File: src/rtl/instruction_decoder.sv
// rtl/instruction_decoder.sv - decode stage: instruction decode, zero flag, pipeline copies, debug counters
module instruction_decoder #(
   parameter int CNT_W = 8
) (
   input  logic             clk,
   input  logic             sync_reset,
   input  logic [7:0]       pm_data,
   input  logic [7:0]       pc,
   input  logic             alu_zero,
   output logic             jmp,
   output logic             jmp_nz,
   output logic [3:0]       jmp_addr,
   output logic             dont_jmp,
   output logic             NOPC8,
   output logic             NOPCF,
   output logic             NOPD8,
   output logic             NOPDF,
   output logic [7:0]       reg_en,
   output logic [3:0]       src_sel,
   output logic [2:0]       alu_func,
   output logic             alu_sx,
   output logic             alu_sy,
   output logic [7:0]       ir_q,
   output logic [7:0]       pc_q,
   output logic [CNT_W-1:0] instr_cnt,
   output logic [CNT_W-1:0] jmp_taken_cnt
);

   logic             dont_jmp_q, dont_jmp_d;
   logic [7:0]       ir_d, pc_d;
   logic [CNT_W-1:0] instr_cnt_q, instr_cnt_d;
   logic [CNT_W-1:0] jmp_cnt_q, jmp_cnt_d;
   logic             alu_update;
   logic             jmp_taken;

   // Combinational decode of the current instruction; everything is held at zero during reset.
   always_comb begin
      reg_en   = '0;
      src_sel  = '0;
      alu_func = '0;
      alu_sx   = 1'b0;
      alu_sy   = 1'b0;
      jmp      = 1'b0;
      jmp_nz   = 1'b0;
      jmp_addr = '0;
      NOPC8    = 1'b0;
      NOPCF    = 1'b0;
      NOPD8    = 1'b0;
      NOPDF    = 1'b0;
      if (!sync_reset) begin
         jmp_addr = pm_data[3:0];
         NOPC8    = (pm_data == 8'hC8);
         NOPCF    = (pm_data == 8'hCF);
         NOPD8    = (pm_data == 8'hD8);
         NOPDF    = (pm_data == 8'hDF);
         if (!pm_data[7]) begin
            // load immediate: destination in [6:4], operand is the low nibble
            reg_en  = 8'b1 << pm_data[6:4];
            src_sel = 4'h8;
         end else if (!pm_data[6]) begin
            // move: a self-move writes nothing
            src_sel = {1'b0, pm_data[2:0]};
            if (pm_data[5:3] != pm_data[2:0]) begin
               reg_en = 8'b1 << pm_data[5:3];
            end
         end else if (!pm_data[5]) begin
            alu_sx   = pm_data[4];
            alu_sy   = pm_data[3];
            alu_func = pm_data[2:0];
         end else if (!pm_data[4]) begin
            jmp = 1'b1;
         end else begin
            jmp_nz = 1'b1;
         end
      end
   end

   // Next-state for the zero flag, pipeline copies and saturating counters.
   always_comb begin
      alu_update  = (pm_data[7:5] == 3'b110) && (pm_data[2:0] != 3'b000);
      // jmp_nz looks at the flag as it was before this edge
      jmp_taken   = jmp | (jmp_nz & ~dont_jmp_q);
      dont_jmp_d  = alu_update ? alu_zero : dont_jmp_q;
      ir_d        = pm_data;
      pc_d        = pc;
      instr_cnt_d = (&instr_cnt_q) ? instr_cnt_q : instr_cnt_q + CNT_W'(1);
      jmp_cnt_d   = (jmp_taken && !(&jmp_cnt_q)) ? jmp_cnt_q + CNT_W'(1) : jmp_cnt_q;
   end

   // State register; reset discards every update computed in the same cycle.
   always_ff @(posedge clk) begin
      if (sync_reset) begin
         dont_jmp_q  <= 1'b0;
         ir_q        <= '0;
         pc_q        <= '0;
         instr_cnt_q <= '0;
         jmp_cnt_q   <= '0;
      end else begin
         dont_jmp_q  <= dont_jmp_d;
         ir_q        <= ir_d;
         pc_q        <= pc_d;
         instr_cnt_q <= instr_cnt_d;
         jmp_cnt_q   <= jmp_cnt_d;
      end
   end

   assign dont_jmp      = dont_jmp_q;
   assign instr_cnt     = instr_cnt_q;
   assign jmp_taken_cnt = jmp_cnt_q;

endmodule

File: config.mk
export PLATFORM = asap7
export DESIGN_NAME = instruction_decoder
export DESIGN_NICKNAME = d
export VERILOG_FILES = /design/src/rtl/instruction_decoder.sv
export SDC_FILE = /design/constraint.sdc
export NUM_CORES = 1
export LEC_CHECK = 0
export BUFFER_PORTS_ARGS = -buffer_cell BUFx2_ASAP7_75t_R
export CAP_MARGIN = 20
export CORE_MARGIN = 1.2
export CORE_UTILIZATION = 39
export CORNER = TC
export CTS_BUF_LIST = BUFx8_ASAP7_75t_R
export CTS_CLUSTER_DIAMETER = 15
export DETAILED_ROUTE_END_ITERATION = 12
export PLACE_DENSITY = 0.67
export SYNTH_ARGS = -nofsm -noshare
export SYNTH_HDL_FRONTEND = slang
export SYNTH_SLANG_ARGS = --single-unit
File: constraint.sdc
# times in ps, capacitances in fF
create_clock -name clk -period 320 [get_ports clk]
set_input_delay 48 -clock clk [delete_from_list [all_inputs] [get_ports clk]]
set_output_delay 48 -clock clk [all_outputs]
set_load 2 [all_outputs]
==> results of run 1 <==
[power groups by stage]
stage               Combinational, W  Sequential (W)  Clock [W]
floorplan                  0.0000297        0.000131          0
global placement           0.0000423        0.000132          0
detailed placement         0.0000423        0.000132          0
CTS                        0.0000425        0.000128   0.000100
global route               0.0000442        0.000128   0.000104
finish                     0.0000420        0.000128  0.0000984
[state kept, by name, indices dropped and copies added, names as in the netlist]
| signal | count |
|---|---|
| dont_jmp | 1 |
| instr_cnt | 8 |
| ir_q | 8 |
| jmp_taken_cnt | 8 |
| pc_q | 8 |
[synthesized netlist by cell type (all sizes together)]
master | instances | share of area, %
AND2 | 37 | 13
BUF | 10 | 4.0
OR5 | 4 | 1.8
OA21 | 4 | 1.6
NAND2 | 4 | 1.4
AO22 | 1 | 0.51
NOR3 | 2 | 1.3
AO32 | 3 | 1.4
OA211 | 5 | 2.3
XNOR2 | 1 | 0.63
AOI211 | 2 | 1.4
AND5 | 5 | 2.3
OR2 | 2 | 0.68
AO21 | 8 | 2.7
AND3 | 11 | 3.8
DFFHQN | 33 | 38
OAI21 | 1 | 0.46
INV | 40 | 7.1
AO31 | 2 | 1.8
AND4 | 8 | 3.4
AOI21 | 3 | 1.4
OR4 | 4 | 1.7
NOR2 | 11 | 3.8
OR3 | 8 | 2.7
XOR2 | 3 | 1.9
[cell families (layout without fill, tap and decap cells)]
| family | Yosys count | in the layout |
|---|---|---|
| AND/OR/NAND/NOR | 96 | 96 |
| XOR/XNOR | 4 | 4 |
| flip-flops | 33 | 33 |
| buffers and inverters | 50 | 129 |
| AO/OA/AOI/OAI | 29 | 29 |
[worst paths after layout]
kind,endpoint,from,cells after the start,slack (ps)
setup / recovery,reg_en[5],pm_data[3],6,45
setup reg to reg,jmp_taken_cnt[5]$_SDFFE_PP0P_,jmp_taken_cnt[1]$_SDFFE_PP0P_,3,92
hold / removal,pc_q[3]$_SDFF_PP0_,pc[3],2,20
hold reg to reg,instr_cnt[7]$_SDFFE_PP0N_,instr_cnt[7]$_SDFFE_PP0N_,1,57
[worst max-delay path, cell delays in order]
cell	delay [ps]
BUFx2	27
XOR2x2	39
OR3x1	26
AND4x1	37
AO32x1	27
BUFx2	22
[stage by stage]
step	worst slack (ps)	total power [W]	cell area, um2	instances	hold slack (ps)
2_1_floorplan	76.4	0.000161	25.6	212	54.0
3_3_place_gp	49.5	0.000174	32.2	341	56.4
3_5_place_dp	48.2	0.000174	32.2	341	56.7
4_1_cts	47.6	0.000271	33.3	349	20.0
5_1_grt	40.9	0.000277	33.3	349	18.8
6_report	45.4	0.000269	33.3	349	20.0
[final cells by class]
class                      count  share of cell area (%)
clock inverter                 3                   0.482
timing repair buffer          81                    17.9
sequential                    33                    28.9
clock buffer                   5                    2.63
multi-input combinational    129                    39.5
inverter                      40                    5.48
tap                           58                    5.09
[metal layers]
layer / track usage (%) / routed length [um] / vias up / share of wire [%]
M5: 2.46 / 31 / 0 / 5.7
M3: 11.2 / 240 / 137 / 44
M6: 0 / 0 / 0 / 0
M1: - / - / 858 / -
M4: 3.51 / 63 / 46 / 11
M2: 12.9 / 212 / 1019 / 39
M7: 0 / 0 / - / 0
==> results.sh, run 1 <==
export IMPL_fin_nets=309
export IMPL_clk_pin_slew_worst_paths_ps=14
export IMPL_critPathLaunchType="input port"
export IMPL_synth_comb_area_leader="simple AND/OR/NAND/NOR gates"
export IMPL_clock_skew_ps=1.84
export IMPL_internal_power_w=0.000201
export IMPL_status="finished clean"
export IMPL_first_pass_iters=4
export IMPL_cp_data_arrival_time_ps=227
export IMPL_grt_pass1_wl_um=886
export IMPL_min_period_ps=275
export IMPL_ys_ff_latch=33
export IMPL_postCtsResizedCells=0
export IMPL_multi_input_area_um2=13.1
export IMPL_synth_xor_area_share_pct=2.51
export IMPL_setup_viol=0
export IMPL_grt_max_degree=29
export IMPL_synth_nets=231
export IMPL_ir_worst_vdd_uv=2140
export IMPL_final_hold_viol_count=0
export IMPL_root_buffer="BUFx8"
export IMPL_synth_area_um2=25.6
export IMPL_drv_slew=0
export IMPL_dp_hpwl_um=436
export IMPL_start_util_pct=40.6
export IMPL_leakagePower_nw=30.8
export IMPL_synth_compound_area_share_pct=13.5
export IMPL_avgSynthCellArea_um2=0.121
export IMPL_worstHoldPathType="input port to flip-flop"
export IMPL_final_cell_mix="78 x BUFx2, 39 x INVx1, 37 x AND2x2"
export IMPL_core_um2=63.0
export IMPL_routed_via_count=2060
export IMPL_critical_path_class="input port to output pin"
export IMPL_routed_wl_um=548
export IMPL_clk_latency_ps=47
export IMPL_synth_cells=212
export IMPL_grt_pass1_vias=1982
export IMPL_cp_max_fo=9
export IMPL_postRouteAntennaNets=0
export IMPL_numClockSinks=33
export IMPL_netSwitchingPower_w=0.0000675
export IMPL_swShare_pct=25.1
export IMPL_fmax_ghz=3.64
export IMPL_tightest_slew_ps=63.4
export IMPL_viasPerCell=5.90
export IMPL_postCtsSetupRepairBufs=0
export IMPL_drv_cap=0
export IMPL_clk_path_buf_depth=2
export IMPL_ios=79
export IMPL_drive_gt1_share_pct=50.9
export IMPL_worstPathRequired_ps=272
export IMPL_final_core_util_pct=52.8
export IMPL_rsz0062_at_grt="false"
export IMPL_area_growth_pct=29.9
export IMPL_htree_levels=2
export IMPL_ys_seq_area_share_pct=37.6
export IMPL_comb_power_share_pct=15.7
export IMPL_grt_ovfl_total=0
export IMPL_fin_setup_tns_ps=0
export IMPL_drtIter0Drc=34
export IMPL_post_drt_wl_per_cell_um=1.57
export IMPL_die_width_um=10.5
export IMPL_cts_tree="done"
export IMPL_drc=0
export IMPL_clockPowerShare_pct=36.6
export IMPL_diodes=0
export IMPL_ys_warn_count=1
export IMPL_end_kind="output pin"
export IMPL_relSlewSlack_pct=80.2
export IMPL_rows=29
export IMPL_numPortBuffers=78
export IMPL_synthAdderAreaFrac_pct=0
export IMPL_num_fill_cells=347
export IMPL_die_h_um=10.5
export IMPL_final_common_cell="BUFx2"
export IMPL_seq_area_um2=9.62
export IMPL_grt_total_usage_pct=6.11
export IMPL_fin_crit_sh_pct=85.8
export IMPL_powerDensity_mw_per_mm2=8070
export IMPL_cts_hold_buf=0
export IMPL_gp_congestion=0.521
export IMPL_yosys_area_share_simple_pct=35.3
export IMPL_die_area_um2=110
export IMPL_synth_distinct_cells=32
export IMPL_cts_buffers_inserted=5
export IMPL_sequentialPowerShare_pct=47.7
(Power assumes the default switching activity.)
==> run 2: changes to the inputs <==
- ABC_AREA: not set -> 1
- CORE_UTILIZATION: 39 -> 35
- PLACE_DENSITY: 0.67 -> not set
==> results.sh, run 2 <==
export IMPL_async_flop_share_pct=0
export IMPL_hold_depth=2
export IMPL_powerDensity_mw_per_mm2=7620
export IMPL_crit_family="simple AND/OR/NAND/NOR gates"
export IMPL_wl_m2_um=216
export IMPL_routed_wl_um=575
export IMPL_start_util_pct=36.0
export IMPL_use_m2_pct=11.0
export IMPL_r2r_cells=6
export IMPL_ys_ff_latch=33
export IMPL_worst_hold_path_endpoint="pc_q[5]$_SDFF_PP0_"
export IMPL_clk_latency_ps=46
export IMPL_fmax_ghz=3.44
export IMPL_clock_skew_ps=1.90
export IMPL_max_stage_delay_ps=38
export IMPL_die_width_um=11.5
export IMPL_dp_hpwl_um=464
export IMPL_synth_area_top_cells="DFFHQNx1 33%, AOI21x1 8.9%, NOR2x1 7.6%"
export IMPL_relSlewSlack_pct=75.4
export IMPL_core_um2=80.4
export IMPL_grt_util_m3_pct=9.78
export IMPL_drv_slew=0
export IMPL_final_cell_mix="78 x BUFx2, 47 x INVx1, 33 x DFFHQNx1"
export IMPL_fin_area_um2=36.7
export IMPL_first_pass_iters=3
export IMPL_ys_seq_area_share_pct=33.3
export IMPL_avgSynthCellArea_um2=0.120
export IMPL_ios=79
export IMPL_post_drt_wl_per_cell_um=1.51
export IMPL_synth_area_um2=28.9
export IMPL_rsz0062_at_grt="false"
export IMPL_routed_via_count=2083
export IMPL_r2r_end="jmp_taken_cnt[5]$_SDFFE_PP0P_"
export IMPL_layout_setup_ws_ps=29.3
export IMPL_path_common_cell="BUFx2"
export IMPL_synth_nets=259
export IMPL_min_period_ps=291
export IMPL_drive_gt1_share_pct=40.6
export IMPL_final_common_cell="BUFx2"
export IMPL_fin_crit_sh_pct=90.9
export IMPL_critical_path_class="input port to output pin"
export IMPL_synth_cells=240
export IMPL_path_buf_inv=2
export IMPL_gp_congestion=0.552
export IMPL_use_m4_pct=3.44
export IMPL_synth_top_area_cell="DFFHQNx1"
export IMPL_placed_cell_area_um2=35.6
export IMPL_synth_top_cell_area_share_pct=33.3
export IMPL_ys_top_cells_by_count="46 x INVx1, 33 x DFFHQNx1, 25 x NOR2x1, 22 x AOI21x1, 16 x AND2x2"
export IMPL_drc=0
export IMPL_grt_total_usage_pct=5.42
export IMPL_drv_cap=0
export IMPL_cts_hold_buf=0
export IMPL_grt_pass1_wl_um=935
export IMPL_clk_path_buf_depth=2
export IMPL_clk_pin_slew_worst_paths_ps=14
export IMPL_drtIter0Drc=58
export IMPL_fin_nets=334
export IMPL_numPortBuffers=78
export IMPL_cts_buffers_inserted=5
export IMPL_critPathLaunchType="input port"
export IMPL_numClockSinks=33
export IMPL_rows=33
export IMPL_wl_m3_um=253
export IMPL_tightest_slew_ps=78.6
export IMPL_diodes=0
export IMPL_cp_slowest_cell="AND3x1"
export IMPL_dpl_worst_slack_ps=30.4
export IMPL_instances_no_fill=381
export IMPL_grt_pass1_vias=1999
export IMPL_postCtsSetupRepairBufs=0
export IMPL_postRouteAntennaNets=0
export IMPL_synth_most_common_cell="INVx1"
export IMPL_cp_data_arrival_time_ps=243
export IMPL_routed_wl_m4_um=65
export IMPL_cp_max_fo=10
export IMPL_root_buffer="BUFx8"
export IMPL_worstHoldPathType="input port to flip-flop"
export IMPL_gr_max_usage_layer="M2"
export IMPL_htree_levels=2
export IMPL_ys_warn_count=1
export IMPL_postCtsResizedCells=0
export IMPL_final_core_util_pct=45.6
export IMPL_leakagePower_nw=33.0
export IMPL_final_hold_viol_count=0
export IMPL_end_kind="output pin"
export IMPL_die_h_um=11.5
export IMPL_viasPerCell=5.47
export IMPL_min_from="pc[5]"
export IMPL_rrSetupSlack_ps=75
export IMPL_setup_viol=0
export IMPL_path_cells="BUFx2 -> XNOR2x2 -> AND3x1 -> NOR2x1 -> NAND2x1 -> AOI21x1 -> BUFx2"
export IMPL_area_growth_pct=26.8
export IMPL_ir_worst_vdd_uv=2020
export IMPL_grt_max_degree=37
export IMPL_synth_distinct_cells=32
export IMPL_fin_setup_tns_ps=0
export IMPL_die_area_um2=132
export IMPL_cts_tree="done"
export IMPL_worstPathRequired_ps=272
export IMPL_ys_flop_type="DFFHQNx1"
export IMPL_r2r_start="jmp_taken_cnt[0]$_SDFFE_PP0P_"
export IMPL_status="finished clean"
export IMPL_grt_ovfl_total=0
export IMPL_critPathLaunch="pm_data[4]"
export IMPL_dp_cells=374
run 2: changes by cell type after synthesis, moves of 5 or more:
| cell | delta |
|---|---|
| INVx1 | +8 |
| NOR2x1 | +14 |
| NAND3x1 | +9 |
| AOI21x1 | +19 |
| AND2x2 | -21 |
| XOR2x2 | +5 |
| OAI21x1 | +5 |
| NAND2x1 | +10 |
| AO21x1 | -5 |
run 2: how the worst max path moves through the flow:
| stage | end | slack [ps] | cells past startpoint |
|---|---|---|---|
| CTS | reg_en[2] | 31 | 7 |
| global placement | reg_en[1] | 33 | 7 |
| floorplan | reg_en[0] | 75 | 6 |
| finish | reg_en[2] | 29 | 7 |
| detailed placement | reg_en[2] | 30 | 7 |
| global route | reg_en[2] | 21 | 7 |
run 2: cell families (layout without fill, tap and decap cells):
group	count (synthesis)	count (layout)	synth area share, %
buffers and inverters	62	137	12.3
flip-flops	33	33	33.3
AO/OA/AOI/OAI	35	35	13.9
XOR/XNOR	12	12	6.66
AND/OR/NAND/NOR	98	98	33.9
run 2: power breakdown:
part / switching (W) / leakage (nW) / total, W / internal [W]
sequential: 0.00000222 / 7.39 / 0.000129 / 0.000126
clock: 0.0000399 / 1.46 / 0.000104 / 0.0000640
combinational: 0.0000269 / 24.1 / 0.0000468 / 0.0000198
total: 0.0000690 / 33.0 / 0.000279 / 0.000210
run 2: stage by stage:
step           hold WS [ps]  power, W
2_1_floorplan          54.3  0.000167
3_3_place_gp           56.2  0.000179
3_5_place_dp           57.1  0.000179
4_1_cts                21.0  0.000282
5_1_grt                19.4  0.000288
6_report               21.4  0.000279
run 2: cell type report:
cell class / count / area [um2]
Inverter: 49 / 2.27
Clock buffer: 6 / 1.05
Multi-Input combinational cell: 145 / 15.7
Timing Repair Buffer: 81 / 6.01
Tap cell: 66 / 1.92
Sequential cell: 33 / 9.62
Fill cell: 449 / 43.7
Clock inverter: 1 / 0.0437
run 2: per-layer routing:
metal  share of wire (%)  vias up
M2                    38     1039
M3                    44      116
M6                     0        0
M1                     -      885
M5                   6.8        0
M4                    11       43
M7                     0        -
==> run 3: changes to the inputs <==
- clock period: 320 -> 233 ps (I/O delays scaled with it)
==> results.sh, run 3 (synthesis results as in run 2) <==
export IMPL_instances_no_fill=404
export IMPL_grt_pass1_vias=2127
export IMPL_r2r_end="jmp_taken_cnt[1]$_SDFFE_PP0P_"
export IMPL_final_hold_viol_count=0
export IMPL_htree_levels=2
export IMPL_drive_gt1_share_pct=45.6
export IMPL_post_drt_wl_per_cell_um=1.50
export IMPL_diodes=0
export IMPL_numPortBuffers=78
export IMPL_ios=79
export IMPL_drtIter0Drc=35
export IMPL_grt_max_degree=37
export IMPL_final_common_cell="BUFx2"
export IMPL_routed_wl_m4_um=64
export IMPL_clk_latency_ps=47
export IMPL_fin_crit_sh_pct=98.4
export IMPL_relSlewSlack_pct=74.9
export IMPL_setup_viol=0
export IMPL_cp_max_fo=4
export IMPL_routed_wl_um=605
export IMPL_fin_nets=357
export IMPL_rrSetupSlack_ps=13
export IMPL_die_width_um=11.5
export IMPL_end_kind="output pin"
export IMPL_fmax_ghz=4.36
export IMPL_final_core_util_pct=48.6
export IMPL_dp_cells=397
export IMPL_grt_pass1_wl_um=995
export IMPL_dp_hpwl_um=493
export IMPL_ir_worst_vdd_uv=2960
export IMPL_cts_buffers_inserted=5
export IMPL_r2r_start="jmp_taken_cnt[5]$_SDFFE_PP0P_"
export IMPL_clk_path_buf_depth=2
export IMPL_grt_total_usage_pct=5.72
export IMPL_core_um2=80.4
export IMPL_critPathLaunchType="input port"
export IMPL_worstHoldPathType="input port to flip-flop"
export IMPL_critical_path_class="input port to output pin"
export IMPL_start_util_pct=36.0
export IMPL_path_cells="BUFx2 -> XNOR2x2 -> AND3x2 -> BUFx6f -> OR3x1 -> AOI21x1 -> BUFx3"
export IMPL_gp_congestion=0.553
export IMPL_die_h_um=11.5
export IMPL_wl_m2_um=234
export IMPL_root_buffer="BUFx8"
export IMPL_area_growth_pct=35.1
export IMPL_clk_pin_slew_worst_paths_ps=14
export IMPL_powerDensity_mw_per_mm2=10100
export IMPL_viasPerCell=5.50
export IMPL_critPathLaunch="pm_data[5]"
export IMPL_drv_cap=0
export IMPL_clock_skew_ps=1.74
export IMPL_dpl_worst_slack_ps=-1.26
export IMPL_max_stage_delay_ps=35
export IMPL_r2r_cells=6
export IMPL_grt_ovfl_total=0
export IMPL_cts_tree="done"
export IMPL_cp_data_arrival_time_ps=194
export IMPL_drc=0
export IMPL_tightest_slew_ps=80.4
export IMPL_die_area_um2=132
export IMPL_cts_hold_buf=0
export IMPL_routed_via_count=2221
export IMPL_rsz0062_at_grt="true"
export IMPL_worstPathRequired_ps=198
export IMPL_wl_m3_um=269
export IMPL_fin_setup_tns_ps=0
export IMPL_min_from="pc[0]"
export IMPL_hold_depth=2
export IMPL_layout_setup_ws_ps=3.74
export IMPL_final_cell_mix="74 x BUFx2, 46 x INVx1, 33 x DFFHQNx1"
export IMPL_drv_slew=0
export IMPL_rows=33
export IMPL_numClockSinks=33
export IMPL_p_total_w=0.000394
export IMPL_leakagePower_nw=37.0
export IMPL_cp_slowest_cell="XNOR2x2"
export IMPL_worst_hold_path_endpoint="pc_q[0]$_SDFF_PP0_"
export IMPL_path_buf_inv=3
export IMPL_status="finished clean"
export IMPL_first_pass_iters=2
export IMPL_postRouteAntennaNets=0
export IMPL_min_period_ps=229
export IMPL_crit_family="buffers and inverters"
==> run 3: worst max path at each step <==
stage,end,slack [ps],depth (start not counted)
after floorplan,jmp_taken_cnt[0]$_SDFFE_PP0P_,0.8,6
after global placement,reg_en[2],0.5,7
after detailed placement,reg_en[2],-1,7
after CTS,reg_en[2],-1,7
after global routing,reg_en[7],-1,7
final,reg_en[6],4,7
==> run 3: repair_timing <==
action / 4_1_cts / 5_1_grt
setup buffers: 0 / 0
resized for setup: 0 / 7
setup endpoints to repair: 1 / 9
==> run 3: metrics by stage <==
stage	area [um2]	hold WS, ps
after floorplan	28.9	41.3
after global placement	37.8	56.7
after detailed placement	37.8	57.0
after CTS	38.9	8.00
after global routing	39.0	6.85
final	39.0	8.16
==> run 3: power by group <==
part	leakage, nW	switching (W)	total, W	internal, W
clock network	1.46	0.0000558	0.000144	0.0000879
logic	28.1	0.0000391	0.0000740	0.0000349
registers	7.39	0.00000272	0.000176	0.000174
==> run 3: layout make-up <==
type                            instances  area [um2]
Timing Repair Buffer                  104        8.31
Multi-Input combinational cell        145        15.8
Sequential cell                        33        9.62
Inverter                               49        2.29
Tap cell                               66        1.92
Fill cell                             466        41.3
Clock buffer                            6        1.05
Clock inverter                          1      0.0437
==> run 3: per-layer routing <==
| metal | vias up | track usage [%] | part of all wire, % |
|---|---|---|---|
| M1 | 931 | - | - |
| M2 | 1125 | 11.8 | 39 |
| M3 | 122 | 10.6 | 44 |
| M4 | 43 | 3.32 | 11 |
| M5 | 0 | 2.38 | 6.1 |
| M6 | 0 | 0 | 0 |
| M7 | - | 0 | 0 |
